### src/rtl/snn_uart_pkg.sv
// Shared types and defaults for the SNN UART image loader.
package snn_uart_pkg;

  typedef enum logic [2:0] {IDLE, START, DATA, PARITY, STOP, BREAK} rx_state_t;
  typedef enum logic {LOAD, FULL} load_state_t;

  localparam int unsigned NUM_PIXELS_DEFAULT = 784;

endpackage

### src/rtl/uart_rx_core.sv
// UART receiver: 2-flop input synchroniser plus RX FSM (8N1, or 8E1 when
// UART_PARITY_EN is defined). rx_valid / rx_frame_err are single-cycle strobes.
module uart_rx_core
  import snn_uart_pkg::*;
#(
  parameter int unsigned CLKS_PER_BIT = 868
) (
  input  logic       clk,
  input  logic       rst_n,
  input  logic       rx,
  output logic [7:0] rx_byte,
  output logic       rx_valid,
  output logic       rx_frame_err
);

  localparam int unsigned BAUD_W = $clog2(CLKS_PER_BIT);
  localparam logic [BAUD_W-1:0] HALF_BIT = BAUD_W'(CLKS_PER_BIT / 2);
  localparam logic [BAUD_W-1:0] LAST_CNT = BAUD_W'(CLKS_PER_BIT - 1);

  logic [1:0]        sync_q, sync_d;
  rx_state_t         state_q, state_d;
  logic [BAUD_W-1:0] baud_q, baud_d;
  logic [2:0]        bit_q, bit_d;
  logic [7:0]        shift_q, shift_d;
  logic              rx_s;
  logic              parity_ok;

  assign rx_s    = sync_q[1];
  assign rx_byte = shift_q;

`ifdef UART_PARITY_EN
  logic parity_ok_q, parity_ok_d;
  assign parity_ok = parity_ok_q;
`else
  assign parity_ok = 1'b1;
`endif

  // Strobes are decoded from the stop-bit sample cycle so the loader's
  // registered write lands exactly one clock after that sample.
  always_comb begin
    sync_d       = {sync_q[0], rx};
    state_d      = state_q;
    baud_d       = baud_q + 1'b1;
    bit_d        = bit_q;
    shift_d      = shift_q;
    rx_valid     = 1'b0;
    rx_frame_err = 1'b0;
`ifdef UART_PARITY_EN
    parity_ok_d  = parity_ok_q;
`endif
    case (state_q)
      IDLE: begin
        baud_d = '0;
        if (!rx_s) state_d = START;
      end
      START: begin
        if (baud_q == HALF_BIT) begin
          baud_d  = '0;
          bit_d   = '0;
          state_d = rx_s ? IDLE : DATA;
        end
      end
      DATA: begin
        if (baud_q == LAST_CNT) begin
          baud_d  = '0;
          shift_d = {rx_s, shift_q[7:1]};
          bit_d   = bit_q + 3'd1;
          if (bit_q == 3'd7) begin
`ifdef UART_PARITY_EN
            state_d = PARITY;
`else
            state_d = STOP;
`endif
          end
        end
      end
`ifdef UART_PARITY_EN
      PARITY: begin
        if (baud_q == LAST_CNT) begin
          baud_d      = '0;
          parity_ok_d = (rx_s == ^shift_q);
          state_d     = STOP;
        end
      end
`endif
      STOP: begin
        if (baud_q == LAST_CNT) begin
          baud_d = '0;
          if (rx_s && parity_ok) rx_valid = 1'b1;
          else                   rx_frame_err = 1'b1;
          state_d = rx_s ? IDLE : BREAK;
        end
      end
      BREAK: begin
        baud_d = '0;
        if (rx_s) state_d = IDLE;
      end
      default: begin
        baud_d  = '0;
        state_d = IDLE;
      end
    endcase
  end

  always_ff @(posedge clk or negedge rst_n) begin
    if (!rst_n) begin
      sync_q      <= '1;
      state_q     <= IDLE;
      baud_q      <= '0;
      bit_q       <= '0;
      shift_q     <= '0;
`ifdef UART_PARITY_EN
      parity_ok_q <= 1'b0;
`endif
    end else begin
      sync_q      <= sync_d;
      state_q     <= state_d;
      baud_q      <= baud_d;
      bit_q       <= bit_d;
      shift_q     <= shift_d;
`ifdef UART_PARITY_EN
      parity_ok_q <= parity_ok_d;
`endif
    end
  end

endmodule

### src/rtl/uart_image_loader.sv
// UART image loader: writes received bytes to the SNN input RAM sequentially and
// flags image_done after NUM_PIXELS bytes. Define UART_PARITY_EN for 8E1 frames.
module uart_image_loader
  import snn_uart_pkg::*;
#(
  parameter int unsigned CLK_FREQ   = 100_000_000,
  parameter int unsigned BAUD       = 115_200,
  parameter int unsigned NUM_PIXELS = NUM_PIXELS_DEFAULT,
  parameter int unsigned ADDR_W     = 10
) (
  input  logic              clk,
  input  logic              sys_rst_n,
  input  logic              uart_rx,
  output logic              wr_en,
  output logic [ADDR_W-1:0] wr_addr,
  output logic [7:0]        wr_data,
  output logic              image_done,
  input  logic              image_ack,
  output logic              frame_err,
  output logic              overrun
);

  localparam int unsigned CLKS_PER_BIT = CLK_FREQ / BAUD;
  localparam logic [ADDR_W-1:0] LAST_ADDR = ADDR_W'(NUM_PIXELS - 1);

  logic [7:0] rx_byte;
  logic       rx_valid;
  logic       rx_frame_err;

  uart_rx_core #(
    .CLKS_PER_BIT(CLKS_PER_BIT)
  ) u_rx_core (
    .clk          (clk),
    .rst_n        (sys_rst_n),
    .rx           (uart_rx),
    .rx_byte      (rx_byte),
    .rx_valid     (rx_valid),
    .rx_frame_err (rx_frame_err)
  );

  load_state_t       state_q, state_d;
  logic [ADDR_W-1:0] count_q, count_d;
  logic              wr_en_q, wr_en_d;
  logic [ADDR_W-1:0] wr_addr_q, wr_addr_d;
  logic [7:0]        wr_data_q, wr_data_d;
  logic              image_done_q, image_done_d;
  logic              frame_err_q, frame_err_d;
  logic              overrun_q, overrun_d;

  always_comb begin
    state_d      = state_q;
    count_d      = count_q;
    wr_en_d      = 1'b0;
    wr_addr_d    = wr_addr_q;
    wr_data_d    = wr_data_q;
    image_done_d = image_done_q;
    frame_err_d  = rx_frame_err;
    overrun_d    = 1'b0;
    case (state_q)
      LOAD: begin
        if (rx_valid) begin
          wr_en_d   = 1'b1;
          wr_addr_d = count_q;
          wr_data_d = rx_byte;
          if (count_q == LAST_ADDR) begin
            count_d = '0;
            state_d = FULL;
          end else begin
            count_d = count_q + 1'b1;
          end
        end
      end
      FULL: begin
        // image_done follows FULL by one cycle, i.e. one clock after the last write.
        image_done_d = 1'b1;
        if (rx_valid) overrun_d = 1'b1;
        if (image_ack) begin
          image_done_d = 1'b0;
          state_d      = LOAD;
        end
      end
      default: state_d = LOAD;
    endcase
  end

  always_ff @(posedge clk or negedge sys_rst_n) begin
    if (!sys_rst_n) begin
      state_q      <= LOAD;
      count_q      <= '0;
      wr_en_q      <= 1'b0;
      wr_addr_q    <= '0;
      wr_data_q    <= '0;
      image_done_q <= 1'b0;
      frame_err_q  <= 1'b0;
      overrun_q    <= 1'b0;
    end else begin
      state_q      <= state_d;
      count_q      <= count_d;
      wr_en_q      <= wr_en_d;
      wr_addr_q    <= wr_addr_d;
      wr_data_q    <= wr_data_d;
      image_done_q <= image_done_d;
      frame_err_q  <= frame_err_d;
      overrun_q    <= overrun_d;
    end
  end

  assign wr_en      = wr_en_q;
  assign wr_addr    = wr_addr_q;
  assign wr_data    = wr_data_q;
  assign image_done = image_done_q;
  assign frame_err  = frame_err_q;
  assign overrun    = overrun_q;

endmodule

### config.mk
export PLATFORM = asap7
export DESIGN_NAME = uart_image_loader
export DESIGN_NICKNAME = d
export VERILOG_FILES = /design/src/rtl/snn_uart_pkg.sv /design/src/rtl/uart_rx_core.sv /design/src/rtl/uart_image_loader.sv
export SDC_FILE = /design/constraint.sdc
export NUM_CORES = 1
export LEC_CHECK = 0
export BUFFER_PORTS_ARGS = -buffer_cell BUFx2_ASAP7_75t_R
export CORE_MARGIN = 1
export CORE_UTILIZATION = 35
export CORNER = TC
export DETAILED_ROUTE_END_ITERATION = 10
export GPL_ROUTABILITY_DRIVEN = 1
export PLACE_DENSITY = 0.58
export SLEW_MARGIN = 20
export SYNTH_ARGS = -nofsm -noshare
export SYNTH_HDL_FRONTEND = slang
export SYNTH_HIERARCHICAL = 1
export SYNTH_MINIMUM_KEEP_SIZE = 0
export SYNTH_SLANG_ARGS = --single-unit
export TNS_END_PERCENT = 50
### constraint.sdc
# times in ps, capacitances in fF
create_clock -name clk -period 465 [get_ports clk]
set_clock_uncertainty 5 [all_clocks]
set_input_delay 23.25 -clock clk [delete_from_list [all_inputs] [get_ports clk]]
set_output_delay 23.25 -clock clk [all_outputs]
set_load 1 [all_outputs]
Yosys cells after proc, flatten, opt, wreduce, memory -nomap -nowiden
Index checks and enable logic that the tools add are counted.
{"block": "totals", "register_bits": 59, "out_inout_bits": 22}
{"block": "op_classes", "n_addsub": 3, "eq_ne": 14, "n_mux": 29, "bitwise_logic": 1, "reduce_logical": 7}
{"operator": "$mux W10", "count": 3}
{"operator": "$mux W3", "count": 9}
{"operator": "$add A10 B1 Y10 const B", "count": 2}
{"operator": "$eq A10 B10 Y1 const B", "count": 2}
{"operator": "$pmux W10 S2", "count": 1}
{"operator": "$pmux W3 S5", "count": 1}
{"operator": "$mux W1", "count": 12}
{"operator": "$eq A10 B9 Y1 const B", "count": 1}
{"operator": "$ne A2 B1 Y1 const B", "count": 5}
{"operator": "$eq A3 B3 Y1 const B", "count": 3}
{"operator": "$pmux W3 S2", "count": 1}
{"operator": "$reduce_and A6 Y1", "count": 1}
{"operator": "$reduce_and A2 Y1", "count": 2}
{"operator": "$add A3 B1 Y3 const B", "count": 1}
{"operator": "$eq A3 B1 Y1 const B", "count": 1}
{"operator": "$eq A3 B2 Y1 const B", "count": 1}
{"operator": "$logic_not A3 Y1", "count": 1}
{"operator": "$reduce_and A3 Y1", "count": 1}
{"operator": "$mux W2", "count": 1}
{"operator": "$ne A2 B2 Y1 const B", "count": 1}
{"operator": "$pmux W1 S2", "count": 1}
{"operator": "$reduce_bool A2 Y1", "count": 1}
{"operator": "$reduce_or A2 Y1", "count": 1}
{"operator": "$not A1 Y1", "count": 1}

Longest topological paths before layout
Gate-level depths: netlist of run 1.
{"block": "depth", "ltp_word": 5, "ltp_mapped": 10, "ltp_nobuf": 8}

By module
The synthesis of run 1 kept the hierarchy.
{"module": "uart_image_loader", "instances": 1, "cells_each": 138, "area_per_inst_um2": 21.549, "seq_area_each_um2": 12.510}
{"module": "uart_rx_core", "instances": 1, "cells_each": 140, "area_per_inst_um2": 20.193, "seq_area_each_um2": 9.856}

Worst setup path before layout of run 1
Ideal clock, no wire load.
{"block": "synth_path", "path_kind": "register to register", "from": "register u_rx_core.baud_q[5]", "to": "register count_q[9]", "setup_ps": 23.8, "arrival_time_ps": 336.4, "setup_slack_ps": 99.8, "stages_incl_launch_ff": 10, "path_buffers": 1, "cell_sequence": "DFFASRHQNx1 -> NOR2x1 -> AND3x1 -> AND4x1 -> AND5x1 -> BUFx6f -> NAND2x2 -> OR5x2 -> OA21x2 -> NOR2x2"}
{"block": "synth_between", "elab_chain_len": 4}
{"item": "start, declared", "line_no": "uart_rx_core.sv:22", "text": "logic [BAUD_W-1:0] baud_q, baud_d;"}
{"item": "start signal, assigned", "line_no": "uart_rx_core.sv:118", "text": "baud_q <= baud_d;"}
{"item": "$eq A10 B10 Y1", "line_no": "uart_rx_core.sv:87", "text": "if (baud_q == LAST_CNT) begin"}
{"item": "$mux W1", "line_no": "uart_rx_core.sv:87"}
{"item": "$mux W1", "line_no": "uart_rx_core.sv:51", "text": "case (state_q)"}
{"item": "via rx_valid", "line_no": "uart_image_loader.sv:27", "text": "logic rx_valid;"}
{"item": "$reduce_and A2 Y1 (no line)"}
{"item": "end signal, assigned", "line_no": "uart_image_loader.sv:98", "text": "count_q <= count_d;"}
{"item": "end, declared", "line_no": "uart_image_loader.sv:42", "text": "logic [ADDR_W-1:0] count_q, count_d;"}
The timed path passes the listed nets, and every way through them passes these cells.
A chain may end at the register's enable or synchronous reset.

Worst setup path after layout of run 1
{"block": "layout_path", "from": "register u_rx_core.baud_q[5]", "to": "register count_q[5]"}
The elaborated chain is that of the path after synthesis.

==> flow_metrics.env, run 1 <==
export IMPL_peakVddDrop_mv=1.83
export IMPL_placementRows=40
export IMPL_cts_sinks=59
export IMPL_drive_gt1_share_pct=28.3
export IMPL_vias_per_cell=5.90
export IMPL_cp_start_kind="flip-flop"
export IMPL_synth_cell_types=32
export IMPL_endpoint_kind="flip-flop"
export IMPL_path_cells="NOR2x1 -> AND3x1 -> AND4x1 -> AND5x1 -> NAND2x2 -> OR5x2 -> OA21x2 -> NOR2x2"
export IMPL_crit_fanout=14
export IMPL_nFillCells=620
export IMPL_syn_inst=278
export IMPL_cts_buffers=9
export IMPL_cts_resized=0
export IMPL_area_growth_pct=21.7
export IMPL_gp_congestion=0.513
export IMPL_cts_htree_levels=3
export IMPL_port_buffers=25
export IMPL_synth_comb_area_leader="simple AND/OR/NAND/NOR gates"
export IMPL_slew_headroom_pct=66.9
export IMPL_rsz0062_at_grt="no"
export IMPL_hold_viol_final=0
export IMPL_die_w_um=12.9
export IMPL_cts_tree="built"
export IMPL_synth_xor_area_share_pct=3.84
export IMPL_drt_pass1_iterations=2
export IMPL_dp_cells=436
export IMPL_setup_violations=0
export IMPL_status="completed"
export IMPL_ant_nets=0
export IMPL_drv_slew=0
export IMPL_grt_pass1_vias=2488
export IMPL_cpMaxStageDelayCell="DFFASRHQNx1"
export IMPL_overflow=0
export IMPL_root_buffer="BUFx4"
export IMPL_synth_seq_cells=59
export IMPL_dpl_instance_area_sq_um=48.4
export IMPL_netlist_area_sq_um=41.7
export IMPL_die_y_um=12.9
export IMPL_slowest_delay_ps=81
export IMPL_critPathBufInv=0
export IMPL_required_ps=505
export IMPL_fmax_ghz=2.60
export IMPL_post_route_drc_count=0
export IMPL_ys_seq_area_share_pct=53.6
export IMPL_dr_total_vias=2722
export IMPL_period_needed_ps=384
export IMPL_synthAdderAreaFrac_pct=0
export IMPL_worstMarginPinSlew_ps=106
export IMPL_crit_type="reg2reg"
export IMPL_synth_compound_area_share_pct=13.0
export IMPL_crit_family="simple AND/OR/NAND/NOR gates"
export IMPL_worstPathArrival_ps=425
export IMPL_grt_pass1_wl_um=1150
export IMPL_nNetsFinal=380
export IMPL_grt_usage_pct=5.33
export IMPL_clkLatencyLatePin_ps=62
export IMPL_dr_first_iter_drc_count=36
export IMPL_yosysWarnings=33
export IMPL_power_density_nw_per_um2=4180
export IMPL_hp_class="in2async"
export IMPL_tns_ps=0
export IMPL_synth_simple_area_share_pct=22.3
export IMPL_async_flop_share_pct=100
export IMPL_min_period_over_period_pct=82.7
export IMPL_grt_start_max_net_pins=25
export IMPL_postSynthAreaPerCell_sq_um=0.150
export IMPL_wl_per_cell_um=1.49
export IMPL_p_leak_nw=38.6
export IMPL_stdcell_area_sq_um=50.8
export IMPL_drv_cap=0
export IMPL_ctsLongestPathBuffers=2
export IMPL_core_area_sq_um=117
export IMPL_ys_flop_type="DFFASRHQNx1"
export IMPL_cts_reportedPaths_clkPinSlew_ps=24
export IMPL_dieArea_sq_um=167
export IMPL_wirelength_um=689
export IMPL_num_antenna_cells=0
export IMPL_hpwl_um=498
export IMPL_fin_cells=461
export IMPL_fin_util_pct=43.3
export IMPL_initial_core_util_pct=35.6
export IMPL_boundaryPins=26
## cell usage in the layout (no fill, tap or decap), drive strengths merged, types with 9 or more instances in the layout
cell type,Yosys,routed
BUF,9,49
INV,49,55
AND3,18,18
AND2,10,10
NOR2,9,9
NAND2,30,30
OA21,24,24
AO21,16,16
DFFASRHQN,59,59
TIEHI,2,59
## flip-flops by register name, summed over array words and instances (netlist names)
signal             cells
count_q               10
u_rx_core/baud_q      10
wr_addr               10
u_rx_core/rx_byte      8
wr_data                8
u_rx_core/bit_q        3
u_rx_core/state_q      3
u_rx_core/sync_q       2
frame_err              1
image_done             1
overrun                1
state_q                1
wr_en                  1
## kinds of logic after synthesis
kind of cell           Yosys count
AND/OR/NAND/NOR                 97
flip-flops                      59
buffers and inverters           58
AO/OA/AOI/OAI                   52
XOR/XNOR                        10
other                            2
## power by group
group | internal (mW) | total [mW] | switching (mW)
registers | 0.0853 | 0.0857 | 0.000379
logic | 0.00323 | 0.0108 | 0.00756
clock network | 0.0509 | 0.116 | 0.0647
## cells in the mapped netlist, drive strengths merged, types with 6 or more instances
cell       number  share of area, %
DFFASRHQN      59                54
INV            49               5.2
NAND2          30               6.6
OA21           24               5.9
AND3           18               3.8
AO21           16               3.4
AND2           10               2.1
BUF             9               1.9
NOR2            9               2.2
OR4             7               1.7
OR5             6               1.7
## worst paths after layout
kind / startpoint / end / slack, ps / cells past startpoint
hold reg to reg: u_rx_core/sync_q[0] / u_rx_core/sync_q[1] / 40 / 1
max in group asynchronous: sys_rst_n / u_rx_core/sync_q[0] / 392 / 4
setup / recovery: u_rx_core/baud_q[5] / count_q[5] / 81 / 8
hold / removal: sys_rst_n / wr_addr[7] / 1 / 4
setup reg to reg: u_rx_core/baud_q[5] / count_q[5] / 81 / 8
min in group clk: uart_rx / u_rx_core/sync_q[0] / 4 / 4
## layer usage
metal  GRT usage [%]  routed length [um]  up-vias
M5              2.83                  26        0
M2              12.2                 289     1554
M3              9.89                 333       87
M1                 -                   -     1053
M6                 0                   0        0
M4              1.52                  40       28
M7                 0                   0        -
## worst min-delay path, delay by kind of cell
family / cells / cell delay, ps
buffers and inverters: 4 / 76
## cell type report
class / count / area [sq um] / share of cell area (%)
sequential: 59 / 22.4 / 44.0
multi-input combinational: 159 / 16.3 / 32.1
tie: 59 / 2.58 / 5.08
clock buffer: 10 / 1.12 / 2.21
timing repair buffer: 39 / 3.32 / 6.54
inverter: 49 / 2.16 / 4.25
tap: 80 / 2.33 / 4.59
clock inverter: 6 / 0.583 / 1.15
## per-stage QoR
| stage | power [mW] | setup WS [ps] | hold WS [ps] |
|---|---|---|---|
| final | 0.212 | 80.7 | 1.00 |
| after global routing | 0.219 | 65.6 | 0.162 |
| after CTS | 0.213 | 80.6 | 0.846 |
| after detailed placement | 0.0982 | 82.2 | 24.1 |
| after global placement | 0.0966 | 87.3 | 23.9 |
| after floorplan | 0.0927 | 99.8 | -8.42 |
## what timing repair did
item | 4_1_cts | 5_1_grt
setup buffers | 0 | 0
hold buffers | 9 | 0
setup endpoints to repair | 0 | 0
endpoints found under the hold margin | 17 | 0
Note: power is estimated with default switching activity, not from simulation.
==> inputs of run 2 (changes only) <==
clock period = 385 ps   (was 465 ps; I/O delays follow)
==> flow_metrics.env, run 2 (same netlist as run 1, synthesis figures left out) <==
export IMPL_status="completed"
export IMPL_crit_fanout=7
export IMPL_ant_nets=0
export IMPL_die_y_um=12.9
export IMPL_tns_ps=0
export IMPL_cts_resized=0
export IMPL_power_density_nw_per_um2=4830
export IMPL_cts_sinks=59
export IMPL_placementRows=40
export IMPL_critPathCapture="count_q[5]"
export IMPL_initial_core_util_pct=35.6
export IMPL_whs_ps=5.41
export IMPL_cts_htree_levels=3
export IMPL_rsz0062_at_grt="no"
export IMPL_hold_viol_final=0
export IMPL_num_antenna_cells=0
export IMPL_hpwl_um=494
export IMPL_drive_gt1_share_pct=30.5
export IMPL_cts_tree="built"
export IMPL_post_place_ws_ps=19.6
export IMPL_ctsLongestPathBuffers=2
export IMPL_rr_startpoint="u_rx_core/baud_q[9]"
export IMPL_cts_reportedPaths_clkPinSlew_ps=23
export IMPL_grt_start_max_net_pins=31
export IMPL_setup_violations=0
export IMPL_wirelength_um=704
export IMPL_worstMarginPinSlew_ps=138
export IMPL_required_ps=425
export IMPL_overflow=0
export IMPL_core_area_sq_um=117
export IMPL_cts_buffers=9
export IMPL_nFillCells=638
export IMPL_r2r_end="count_q[5]"
export IMPL_drt_pass1_iterations=3
export IMPL_crit_type="reg2reg"
export IMPL_fmax_ghz=2.73
export IMPL_report_power_total_mw=0.248
export IMPL_grt_pass1_vias=2514
export IMPL_slew_headroom_pct=56.9
export IMPL_wl_per_cell_um=1.49
export IMPL_drv_slew=0
export IMPL_endpoint_kind="flip-flop"
export IMPL_peakVddDrop_mv=2.19
export IMPL_root_buffer="BUFx4"
export IMPL_boundaryPins=26
export IMPL_dr_first_iter_drc_count=60
export IMPL_final_cell_mix="DFFASRHQNx1, TIEHIx1, INVx1, BUFx2, NAND2x1"
export IMPL_rr_worst_depth=8
export IMPL_startpoint="u_rx_core/baud_q[9]"
export IMPL_cp_start_kind="flip-flop"
export IMPL_grt_pass1_wl_um=1160
export IMPL_rrSetupSlack_ps=19
export IMPL_worstPathArrival_ps=406
export IMPL_period_needed_ps=366
export IMPL_grt_usage_pct=5.42
export IMPL_drv_cap=0
export IMPL_post_cts_setup_buffers=0
export IMPL_p_leak_nw=39.8
export IMPL_vias_per_cell=5.88
export IMPL_area_growth_pct=22.9
export IMPL_nNetsFinal=392
export IMPL_multiInputGateArea_sq_um=16.3
export IMPL_worst_slack_ps=19.1
export IMPL_dr_total_vias=2783
export IMPL_port_buffers=25
export IMPL_post_route_drc_count=0
export IMPL_min_period_over_period_pct=95.0
export IMPL_clkLatencyLatePin_ps=62
export IMPL_fin_cells=473
export IMPL_die_w_um=12.9
export IMPL_regArea_sq_um=22.4
export IMPL_gp_congestion=0.533
export IMPL_dp_cells=445
export IMPL_dieArea_sq_um=167
export IMPL_hp_class="in2reg"
run 2: cell count changes in the layout (fill, tap and decap cells not counted), sizes merged:
cell | before | now
INV | 55 | 54
BUF | 49 | 62
run 2: routing by layer:
metal	track usage, %	vias up	routed length (um)
M5	2.09	0	25
M7	0	-	0
M1	-	1077	-
M4	2.19	25	43
M2	12.1	1588	280
M6	0	0	0
M3	10.4	93	354
run 2: report_power, final:
group,internal [mW],switching [mW],leakage [nW]
clock,0.0595,0.0727,1.92
sequential,0.103,0.000451,8.60
combinational,0.00289,0.00910,29.3
run 2: worst min path at each step:
stage	start	endpoint	slack, ps	depth (start not counted)
2_1_floorplan	sys_rst_n	u_rx_core/sync_q[0]	-12	0
3_3_place_gp	uart_rx	u_rx_core/sync_q[0]	20	1
3_5_place_dp	uart_rx	u_rx_core/sync_q[0]	20	1
4_1_cts	uart_rx	u_rx_core/sync_q[0]	0.3	4
5_1_grt	image_ack	image_done	2	5
6_report	image_ack	image_done	5	5
run 2: metrics by stage:
step / area (sq um) / util [%]
final: 51.3 / 43.8
after global routing: 51.3 / 43.8
after CTS: 51.2 / 43.7
after detailed placement: 48.8 / 41.6
after global placement: 48.8 / 41.6
after floorplan: 44.2 / -
run 2: layout make-up:
cell class | count | share of cell area [%]
timing repair buffer | 51 | 7.64
tap | 80 | 4.55
clock inverter | 5 | 0.881
multi-input combinational | 159 | 31.8
clock buffer | 11 | 2.27
tie | 59 | 5.03
sequential | 59 | 43.6
inverter | 49 | 4.21
run 2: repair_timing:
action / in CTS / in global routing
hold endpoints to repair: 33 / 1
hold buffers: 11 / 1
endpoints found under the setup margin: 0 / 0
run 2: worst max-delay path: stages, from the launching register on:
cell         delay (ps)
DFFASRHQNx1          67
INVx1                21
AND3x1               31
AND4x1               36
AND5x1               51
NAND2x2              19
OR5x2                73
OA21x2               35
NOR2x2                9
==> inputs of run 3 (changes only) <==
MAX_ROUTING_LAYER = M5   (was unset)
SYNTH_HIERARCHICAL = unset   (was 1)
SYNTH_MINIMUM_KEEP_SIZE = unset   (was 0)
clock period = 417 ps   (was 385 ps; I/O delays follow)
==> flow_metrics.env, run 3 <==
export IMPL_status="completed"
export IMPL_rsz0062_at_grt="no"
export IMPL_overflow=0
export IMPL_synth_top_area_share_pct=53.3
export IMPL_port_buffers=25
export IMPL_postSynthAreaPerCell_sq_um=0.151
export IMPL_grt_start_max_net_pins=49
export IMPL_ys_flop_type="DFFASRHQNx1"
export IMPL_final_cell_mix="DFFASRHQNx1, TIEHIx1, INVx1, NAND2x1, BUFx2"
export IMPL_crit_fanout=6
export IMPL_hold_viol_final=0
export IMPL_hpwl_um=459
export IMPL_async_flop_share_pct=100
export IMPL_syn_inst=277
export IMPL_fmax_ghz=2.90
export IMPL_crit_type="reg2reg"
export IMPL_clock_power_share_pct=54.4
export IMPL_boundaryPins=26
export IMPL_period_needed_ps=345
export IMPL_placementRows=40
export IMPL_min_period_over_period_pct=82.7
export IMPL_p_sw_mw=0.0659
export IMPL_post_route_drc_count=0
export IMPL_dieArea_sq_um=168
export IMPL_drt_pass1_iterations=3
export IMPL_critPathCapture="count_q[3]"
export IMPL_grt_pass1_wl_um=1090
export IMPL_ys_top_cells_by_count="DFFASRHQNx1, INVx1, NAND2x1"
export IMPL_synth_area_leaders="DFFASRHQNx1, NAND2x1, OA21x2, INVx1, OR3x1"
export IMPL_ant_nets=0
export IMPL_yosysTopAreaCell="DFFASRHQNx1"
export IMPL_swShare_pct=28.2
export IMPL_p_int_mw=0.167
export IMPL_clkLatencyLatePin_ps=61
export IMPL_cts_tree="built"
export IMPL_core_area_sq_um=118
export IMPL_p_leak_nw=37.8
export IMPL_r2r_end="count_q[3]"
export IMPL_yosysWarnings=1
export IMPL_required_ps=455
export IMPL_wirelength_um=639
export IMPL_report_power_total_mw=0.233
export IMPL_startpoint="u_rx_core.baud_q[0]"
export IMPL_synth_seq_cells=59
export IMPL_cts_htree_levels=3
export IMPL_rr_worst_depth=5
export IMPL_cts_buffers=9
export IMPL_drv_cap=0
export IMPL_nNetsFinal=375
export IMPL_wl_per_cell_um=1.41
export IMPL_vias_per_cell=5.70
export IMPL_die_y_um=12.9
export IMPL_endpoint_kind="flip-flop"
export IMPL_grt_usage_pct=6.64
export IMPL_worstPathArrival_ps=383
export IMPL_ctsLongestPathBuffers=2
export IMPL_setup_violations=0
export IMPL_dr_first_iter_drc_count=70
export IMPL_ys_seq_area_share_pct=53.3
export IMPL_tns_ps=0
export IMPL_slew_headroom_pct=29.6
export IMPL_hp_class="in2async"
export IMPL_gp_congestion=0.584
export IMPL_synth_most_common_cell="DFFASRHQNx1"
export IMPL_combPwrFrac_pct=4.5
export IMPL_synth_cell_types=28
export IMPL_initial_core_util_pct=35.6
export IMPL_grt_pass1_vias=2378
export IMPL_rr_startpoint="u_rx_core.baud_q[0]"
export IMPL_drv_slew=0
export IMPL_worst_slack_ps=72.2
export IMPL_rrSetupSlack_ps=72
export IMPL_num_antenna_cells=0
export IMPL_drive_gt1_share_pct=29.1
export IMPL_worstMarginPinSlew_ps=225
export IMPL_peakVddDrop_mv=1.72
export IMPL_dr_total_vias=2590
export IMPL_cts_sinks=59
export IMPL_root_buffer="BUFx4"
export IMPL_cts_reportedPaths_clkPinSlew_ps=20
export IMPL_pwr_share_seq_pct=41.1
export IMPL_die_w_um=12.9
export IMPL_post_place_ws_ps=78.6
export IMPL_power_density_nw_per_um2=4640
export IMPL_netlist_area_sq_um=41.9
export IMPL_whs_ps=3.78
export IMPL_post_cts_setup_buffers=0
export IMPL_cp_start_kind="flip-flop"
export IMPL_area_growth_pct=20.0
[run 3: critical path, cell delays in order (launching register included)]
cell,delay [ps]
DFFASRHQNx1,78
OR2x2,35
OR4x2,56
OR5x1,67
OR4x2,51
XOR2x2,34
[run 3: cell families after synthesis]
kind of cell,after synthesis,share of synthesized area [%]
simple gates,112,24.8
flops,59,53.3
compound gates,50,13.7
buf+inv,49,5.80
other cells,1,0.104
xor+xnor,6,2.29
[run 3: power groups by stage]
stage | logic [mW] | registers (mW) | clock network, mW
2_1_floorplan | 0.00529 | 0.0985 | 0
3_3_place_gp | 0.00940 | 0.0989 | 0
3_5_place_dp | 0.00947 | 0.0989 | 0
4_1_cts | 0.0104 | 0.0960 | 0.130
5_1_grt | 0.0114 | 0.0959 | 0.135
6_report | 0.0104 | 0.0960 | 0.127
[run 3: stage by stage]
| step | util [%] | instances | instance area [sq um] |
|---|---|---|---|
| global placement | 40.9 | 433 | 48.2 |
| global route | 42.7 | 454 | 50.3 |
| CTS | 42.7 | 454 | 50.3 |
| detailed placement | 40.9 | 433 | 48.2 |
| floorplan | - | 335 | 44.5 |
| finish | 42.7 | 454 | 50.3 |
[run 3: cell type report]
| class | count | area (sq um) |
|---|---|---|
| Clock inverter | 1 | 0.0729 |
| Multi-Input combinational cell | 168 | 17.1 |
| Clock buffer | 13 | 1.57 |
| Sequential cell | 59 | 22.4 |
| Inverter | 39 | 1.71 |
| Tap cell | 80 | 2.33 |
| Tie cell | 59 | 2.58 |
| Fill cell | 578 | 67.5 |
| Timing Repair Buffer | 35 | 2.60 |
[run 3: routing by layer]
| layer | share of wire, % | GRT usage [%] | vias to the layer above | routed length [um] |
|---|---|---|---|---|
| M1 | - | - | 1042 | - |
| M2 | 42 | 12.1 | 1411 | 270 |
| M3 | 46 | 9.17 | 116 | 291 |
| M4 | 9.9 | 2.42 | 21 | 63 |
| M5 | 2.2 | 1.56 | 0 | 14 |
| M6 | 0 | - | 0 | 0 |
| M7 | 0 | - | - | 0 |
[run 3: repair_timing]
item	4_1_cts	5_1_grt
endpoints found under the hold margin	8	0
hold buffers	7	0
resized for setup	0	0
endpoints found under the setup margin	0	0
[run 3: worst min-delay path by stage]
stage	start	end	slack, ps
final	sys_rst_n	wr_addr[5]	4
after global routing	uart_rx	u_rx_core.sync_q[0]	1
after CTS	uart_rx	u_rx_core.sync_q[0]	3
after detailed placement	uart_rx	u_rx_core.sync_q[0]	21
after global placement	uart_rx	u_rx_core.sync_q[0]	21
after floorplan	sys_rst_n	u_rx_core.sync_q[0]	-11
